File: config.mk
export PLATFORM = ihp-sg13g2
export DESIGN_NAME = ins_fetch
export DESIGN_NICKNAME = d
export VERILOG_FILES = /design/src/rtl/ins_fetch.sv
export SDC_FILE = /design/constraint.sdc
export NUM_CORES = 1
export LEC_CHECK = 0
export BUFFER_PORTS_ARGS = -buffer_cell sg13g2_buf_2
export CAP_MARGIN = 20
export CORE_MARGIN = 25
export CORE_UTILIZATION = 41
export DETAILED_ROUTE_END_ITERATION = 7
export GPL_TIMING_DRIVEN = 0
export PLACE_DENSITY = 0.77
export SLEW_MARGIN = 20
export SYNTH_ARGS = -nofsm -noshare
export SYNTH_HDL_FRONTEND = slang
export SYNTH_SLANG_ARGS = --single-unit
File: constraint.sdc
create_clock -name clk -period 1.1 [get_ports clk]
set_input_delay 0.055 -clock clk [delete_from_list [all_inputs] [get_ports clk]]
set_output_delay 0.055 -clock clk [all_outputs]
set_load 0.05 [all_outputs]
File: src/rtl/ins_fetch.sv
// Instruction fetch unit.
// Issues one read per new instruction address, captures the returned word
// into the instruction register, and gives up on a fetch that is not
// acknowledged within TIMEOUT wait cycles. A timed-out fetch raises a sticky
// error flag, and the fetch is retried while start stays high.
module ins_fetch #(
    parameter int DATA_W  = 16,
    parameter int TIMEOUT = 15
) (
    input  logic              clk,
    input  logic              reset,
    input  logic              start,
    input  logic [7:0]        ins_addr,
    output logic              mem_rd,
    output logic [7:0]        mem_addr,
    input  logic              mem_ack,
    input  logic [DATA_W-1:0] mem_rdata,
    output logic [DATA_W-1:0] ir,
    output logic              ir_valid,
    output logic              fetch_done,
    output logic              busy,
    output logic              err_timeout
);

    typedef enum logic [0:0] {
        ST_IDLE = 1'b0,
        ST_WAIT = 1'b1
    } state_t;

    // Value of the wait timer in the final wait cycle before abort.
    localparam logic [7:0] TIMER_LAST = 8'(TIMEOUT - 1);

    state_t              state_r;
    state_t              state_s;
    logic                mem_rd_r;
    logic                mem_rd_s;
    logic [7:0]          mem_addr_r;
    logic [7:0]          mem_addr_s;
    logic [DATA_W-1:0]   ir_r;
    logic [DATA_W-1:0]   ir_s;
    logic                fetch_done_r;
    logic                fetch_done_s;
    logic                err_timeout_r;
    logic                err_timeout_s;
    logic                have_word_r;
    logic                have_word_s;
    logic [7:0]          last_addr_r;
    logic [7:0]          last_addr_s;
    logic [7:0]          timer_r;
    logic [7:0]          timer_s;
    logic                need_s;
    logic                busy_s;

    // A fetch is needed when enabled and the held word is absent or stale.
    assign need_s = start && (!have_word_r || (ins_addr != last_addr_r));
    assign busy_s = (state_r == ST_WAIT);

    // Next-state and next-register decode; every register holds by default.
    always_comb begin
        state_s       = state_r;
        mem_rd_s      = mem_rd_r;
        mem_addr_s    = mem_addr_r;
        ir_s          = ir_r;
        fetch_done_s  = 1'b0;
        err_timeout_s = err_timeout_r;
        have_word_s   = have_word_r;
        last_addr_s   = last_addr_r;
        timer_s       = timer_r;
        case (state_r)
            ST_IDLE: begin
                if (need_s) begin
                    state_s    = ST_WAIT;
                    mem_rd_s   = 1'b1;
                    mem_addr_s = ins_addr;
                    timer_s    = 8'd0;
                end else begin
                    mem_rd_s   = 1'b0;
                end
            end
            ST_WAIT: begin
                // The acknowledge wins over a timeout that expires in the same cycle.
                if (mem_ack && mem_rd_r) begin
                    state_s      = ST_IDLE;
                    mem_rd_s     = 1'b0;
                    ir_s         = mem_rdata;
                    last_addr_s  = mem_addr_r;
                    have_word_s  = 1'b1;
                    fetch_done_s = 1'b1;
                end else if (timer_r == TIMER_LAST) begin
                    state_s       = ST_IDLE;
                    mem_rd_s      = 1'b0;
                    err_timeout_s = 1'b1;
                end else begin
                    timer_s = timer_r + 8'd1;
                end
            end
            default: begin
                state_s  = ST_IDLE;
                mem_rd_s = 1'b0;
            end
        endcase
    end

    // State and output registers; reset overrides every other input.
    always_ff @(posedge clk) begin
        if (reset) begin
            state_r       <= ST_IDLE;
            mem_rd_r      <= 1'b0;
            mem_addr_r    <= 8'd0;
            ir_r          <= {DATA_W{1'b0}};
            fetch_done_r  <= 1'b0;
            err_timeout_r <= 1'b0;
            have_word_r   <= 1'b0;
            last_addr_r   <= 8'd0;
            timer_r       <= 8'd0;
        end else begin
            state_r       <= state_s;
            mem_rd_r      <= mem_rd_s;
            mem_addr_r    <= mem_addr_s;
            ir_r          <= ir_s;
            fetch_done_r  <= fetch_done_s;
            err_timeout_r <= err_timeout_s;
            have_word_r   <= have_word_s;
            last_addr_r   <= last_addr_s;
            timer_r       <= timer_s;
        end
    end

    assign mem_rd      = mem_rd_r;
    assign mem_addr    = mem_addr_r;
    assign ir          = ir_r;
    assign fetch_done  = fetch_done_r;
    assign err_timeout = err_timeout_r;
    assign busy        = busy_s;
    // The word is only trusted when it matches the current address and no fetch is in flight.
    assign ir_valid    = have_word_r && (last_addr_r == ins_addr) && !busy_s;

endmodule

======== Yosys cells after proc, flatten, opt, wreduce, memory -nomap -nowiden ========
Cells that the tools add are included.
word-level totals
  word-level logic and storage cells ...... 43
  input bits .............................. 28
  register bits after elaboration ......... 45
  output and inout port bits .............. 29
cells by class
  add/subtract/negate cells ............... 1
  equal/unequal tests ..................... 7
  multiplexer cells ....................... 12
  reductions and logical operators ........ 12
  bitwise logic cells ..................... 2
operators with widths
  kind                   number
  $mux W8                3
  $pmux W8 S2            1
  $add A8 B1 Y8 const B  1
  $eq A8 B4 Y1 const B   1
  $eq A8 B8 Y1           1
  $ne A8 B8 Y1           1
  $mux W1                6
  $ne A2 B2 Y1 const B   3
  $reduce_and A3 Y1      2
  $logic_and A1 B1 Y1    4
  $pmux W1 S2            2
  $reduce_and A2 Y1      2
  $ne A3 B1 Y1 const B   1
  $logic_not A1 Y1       2
  $not A1 Y1             2
  $reduce_or A2 Y1       1
  $logic_or A1 B1 Y1     1

======== Logic depth before layout (Yosys ltp) ========
  word-level depth ........................ 5
  mapped depth ............................ 6
  mapped depth without buffers ............ 5

======== Worst setup path after synthesis ========
No wires, ideal clock.
  kind .................................... register to register
  start point ............................. register last_addr_r[1]
  end point ............................... register mem_addr_r[2] (netlist: mem_addr[2])
  setup time .............................. 118 ps
  data required time ...................... 982 ps
  buffers on the path ..................... 1
  arrival time ............................ 994 ps
  path slack .............................. -13 ps
  stages on the path, launching flop included .. 7
  period minus slack after synthesis ...... 1113 ps
  cell sequence ........................... dfrbpq_1 > xor2_1 > nor4_2 > nand4_1 > and2_1 > buf_8 > mux2_1
between the ends
  cells in the longest elaborated chain, start to end .. 4
ends and longest elaborated chain
  what                                RTL line  RTL
  from (decl)                         47        logic [7:0] last_addr_r;
  from (signal assigned)              124       last_addr_r <= last_addr_s;
  $ne A8 B8 Y1                        55        assign need_s = start && (!have_word_r || (ins_addr != last_addr_r));
  $logic_or A1 B1 Y1                  55
  $logic_and A1 B1 Y1                 55
  $reduce_and A2 Y1 (no source line)  --
  to (signal assigned)                119       mem_addr_r <= mem_addr_s;
  to (decl)                           37        logic [7:0] mem_addr_r;
No other way between the ends.
A chain may end at the register's enable or synchronous reset.

======== Worst setup path in the final report ========
  start point ............................. register last_addr_r[1]
  end point ............................... register timer_r[5]
between the ends
  cells in the longest elaborated chain, start to end .. 5
ends and longest elaborated chain
  what                                RTL line  RTL
  $ne A8 B8 Y1                        55
  $logic_or A1 B1 Y1                  55
  $logic_and A1 B1 Y1                 55
  $ne A2 B2 Y1 (no source line)       --
  $reduce_and A3 Y1 (no source line)  --
  to (signal assigned)                125       timer_r <= timer_s;
  to (decl)                           49        logic [7:0] timer_r;
No other way between the ends.

==> impl_results.md <==
* Worst Skew at about 5.4 ps
* Critical path type: flop to flop
* Final Worst Setup Slack at -102 ps
* Max incr delay on CP at ~190 ps
* Die Footprint at approximately 22000 um^2
* Leak at approximately 270 nW
* Worst Setup Start Kind: flop
* DRC violations left at 0
* DP Wirelength at 6460 um
* H-tree Lvls at 3
* Commonest non-fill, non-tap cell in the layout: buf_2
* Global route overflow at 0
* Synth Cell Area at slightly below 4000 um^2
* Worst vdd ir at 5.56 mV
* Starting density of the core at 43.0%
* Setup TNS at -1260 ps
* Routed vias at 1903
* Post-synthesis sequential area ratio at 55.4%
* Seq cells post-synth at 45
* Clock slew seen by the registers of the worst setup and hold paths at about 50 ps
* Failing checks: negative setup slack
* Die W at 148 um
* Root buf cell: buf_4
* CTS max path bufs at 2
* P_sw at 0.000543 W
* Post-layout util at approximately 59%
* Status: complete, but fails checks
* Hold WC Path Type: input port to flop
* Commonest non-fill, non-tap cells in the layout: 60 x buf_2, 55 x nand2_1, 45 x tiehi
* Slowest stage cell, crit path: dfrbpq_2
* Post-synth cell types at 26
* Die height at approximately 150 um
* Slew HR at 89.0%
* CP max FO at 5
* IO Pins at 57
* Sequential Power Share at 69.8%
* Most frequent CP cell: buf_2
* Non-Filler Instances at 375
* Fin area at roughly 5500 um^2
* Via density at a little over 5
* Max-fanout violation count at 0
* DR WL/cell at approximately 23 um
* Clock insertion delay at the later pin of the skew report at 230 ps
* Pins Over Slew Limit at 0
* P per Cell Area at 595 nW/um^2
* Clock power share at 20.3%
* TritonCTS buffer count at 9
* Fmax at 832 MHz
* Vias in the first global route at 1992
* Ratio of cells with drive above 1 in the final layout at 24.3%
* Final hold viol count at 0
* Sw Share at 16.7%
* Critical path, cell by cell: xor2_1, nor4_2, nand4_1, buf_2, buf_2, a21oi_2, a21o_1
* Tot GR Track Use at 5.62%
* Well tap count at 0
* Antenna viol nets, final at 0
* Period minus WS final at 1200 ps
* TritonCTS clock tree: built
* Rows at 25
* Worst EP required at between 1000 and 1500 ps
* Area Overhead vs Synth at 37.4%
* Int Power at around 0.0027 W
* Largest net degree at the start of global routing at 9
* Synth warn at 1
* Global-route wire length before repair at 13500 um
* CTS sink count at 45
* Port bufs at 56
* Diode count at 0
* Crit path arrival time at approximately 1300 ps
* MaxCap Viol Count at 0
* DR iter-0 viols at 134
* Hold Slack at 93.2 ps
* Final setup vio count at 16
* Final Cycle Share at 109%
* Initial antenna violation count at 0
* Post-Place Cells at 342
* Combinational power share at 9.9%
* Least-Margin Pin Slew at approximately 270 ps
* Detailed Routing Iterations Pass 1 at 4
* Critical path endpoint category: flop
* CORE AREA at 9250 um^2
* Mapped Cells at about 230
* Routability cong. at 0.499
* Final wirelength at 8680 um
* Synthesized area per cell at between 15 and 20 um^2
* Nets at ~400
* RSZ-0062 raised after global routing: yes
* Placed Area at 4880 um^2
## power groups by stage
stage / combinational, W / sequential [W] / clock [W]
global route: 0.000350 / 0.00227 / 0.000753
CTS: 0.000309 / 0.00227 / 0.000693
global placement: 0.000252 / 0.00230 / 0
finish: 0.000323 / 0.00227 / 0.000660
detailed placement: 0.000267 / 0.00230 / 0
floorplan: 0.000115 / 0.00235 / 0
## cell type report
| type | instances | area, um^2 |
|---|---|---|
| Timing Repair Buffer | 92 | 1010 |
| Sequential cell | 45 | 2210 |
| Multi-Input combinational cell | 167 | 1680 |
| Inverter | 5 | 27.2 |
| Clock inverter | 3 | 16.3 |
| Tie cell | 45 | 327 |
| Clock buffer | 9 | 131 |
| Fill cell | 504 | 3790 |
| Buffer | 9 | 65.3 |
## flip-flops by register name, indices dropped and copies added, names as in the netlist
| signal | cells |
|---|---|
| mem_rd | 1 |
| err_timeout | 1 |
| fetch_done | 1 |
| have_word_r | 1 |
| ir | 16 |
| mem_addr | 8 |
| last_addr_r | 8 |
| timer_r | 8 |
| busy | 1 |
## path summary, 6_finish.rpt
path	slack, ps	start	to	cells after the start
worst min-delay path	90	ins_addr[0]	mem_addr[0]	3
worst max register to register	-100	last_addr_r[1]	timer_r[5]	7
worst max-delay path	-100	last_addr_r[1]	timer_r[5]	7
worst min register to register	300	err_timeout	err_timeout	2
## critical path: cells and delay by family, from the launching register on
| family | cells | cell delay, ps |
|---|---|---|
| buffers and inverters | 2 | 230 |
| flip-flops | 1 | 190 |
| AO/OA/AOI/OAI | 2 | 250 |
| XOR/XNOR | 1 | 100 |
| AND/OR/NAND/NOR | 2 | 320 |
## repair_timing
| action | 4_1_cts | 5_1_grt |
|---|---|---|
| setup buffers | 8 | 1 |
| setup endpoints to repair | 37 | 36 |
| pin swaps | 10 | 6 |
| endpoints found under the hold margin | 14 | 2 |
| resized for setup | 18 | 13 |
| hold buffers | 14 | 2 |
## cell usage after synthesis, drive strengths merged
cell type / instances / area, um^2
or3: 2 / 25.4
and2: 2 / 18.1
or2: 1 / 9.07
nor4: 6 / 87.1
nand4: 3 / 32.7
a21o: 7 / 88.9
nand2b: 2 / 18.1
nor3: 6 / 54.4
xor2: 9 / 131
mux2: 9 / 163
and3: 1 / 12.7
nand3: 4 / 36.3
inv: 5 / 27.2
nor2: 5 / 36.3
tiehi: 1 / 7.26
dfrbpq: 45 / 2200
buf: 13 / 111
nand2: 56 / 406
o21ai: 2 / 18.1
nand3b: 2 / 25.4
xnor2: 1 / 14.5
a21oi: 30 / 278
nor2b: 19 / 172
## metal layers
metal | vias to the layer above | routed length [um] | track usage [%]
Metal5 | - | 0 | 0
Metal4 | 0 | 315 | 0.377
Metal3 | 43 | 3350 | 7.88
Metal2 | 813 | 5010 | 15.1
Metal1 | 1047 | - | -
## metrics by stage
| stage | setup slack [ps] | power (W) |
|---|---|---|
| 6_report | -102 | 0.00325 |
| 3_3_place_gp | -161 | 0.00255 |
| 2_1_floorplan | 8.15 | 0.00246 |
| 5_1_grt | -183 | 0.00337 |
| 4_1_cts | -84.4 | 0.00327 |
| 3_5_place_dp | -403 | 0.00257 |
## cell families (layout without fill, tap and decap cells)
| logic type | Yosys count | in the layout | synth area share (%) |
|---|---|---|---|
| and+or+nand+nor | 109 | 109 | 23.5 |
| DFF | 45 | 45 | 55.4 |
| AOI/OAI and AO/OA | 39 | 39 | 9.67 |
| xor gates and xnor gates | 10 | 10 | 3.65 |
| other | 1 | 45 | 0.182 |
| buffers and inverters | 18 | 118 | 3.47 |
| muxes | 9 | 9 | 4.11 |
(Power assumes the default switching activity.)
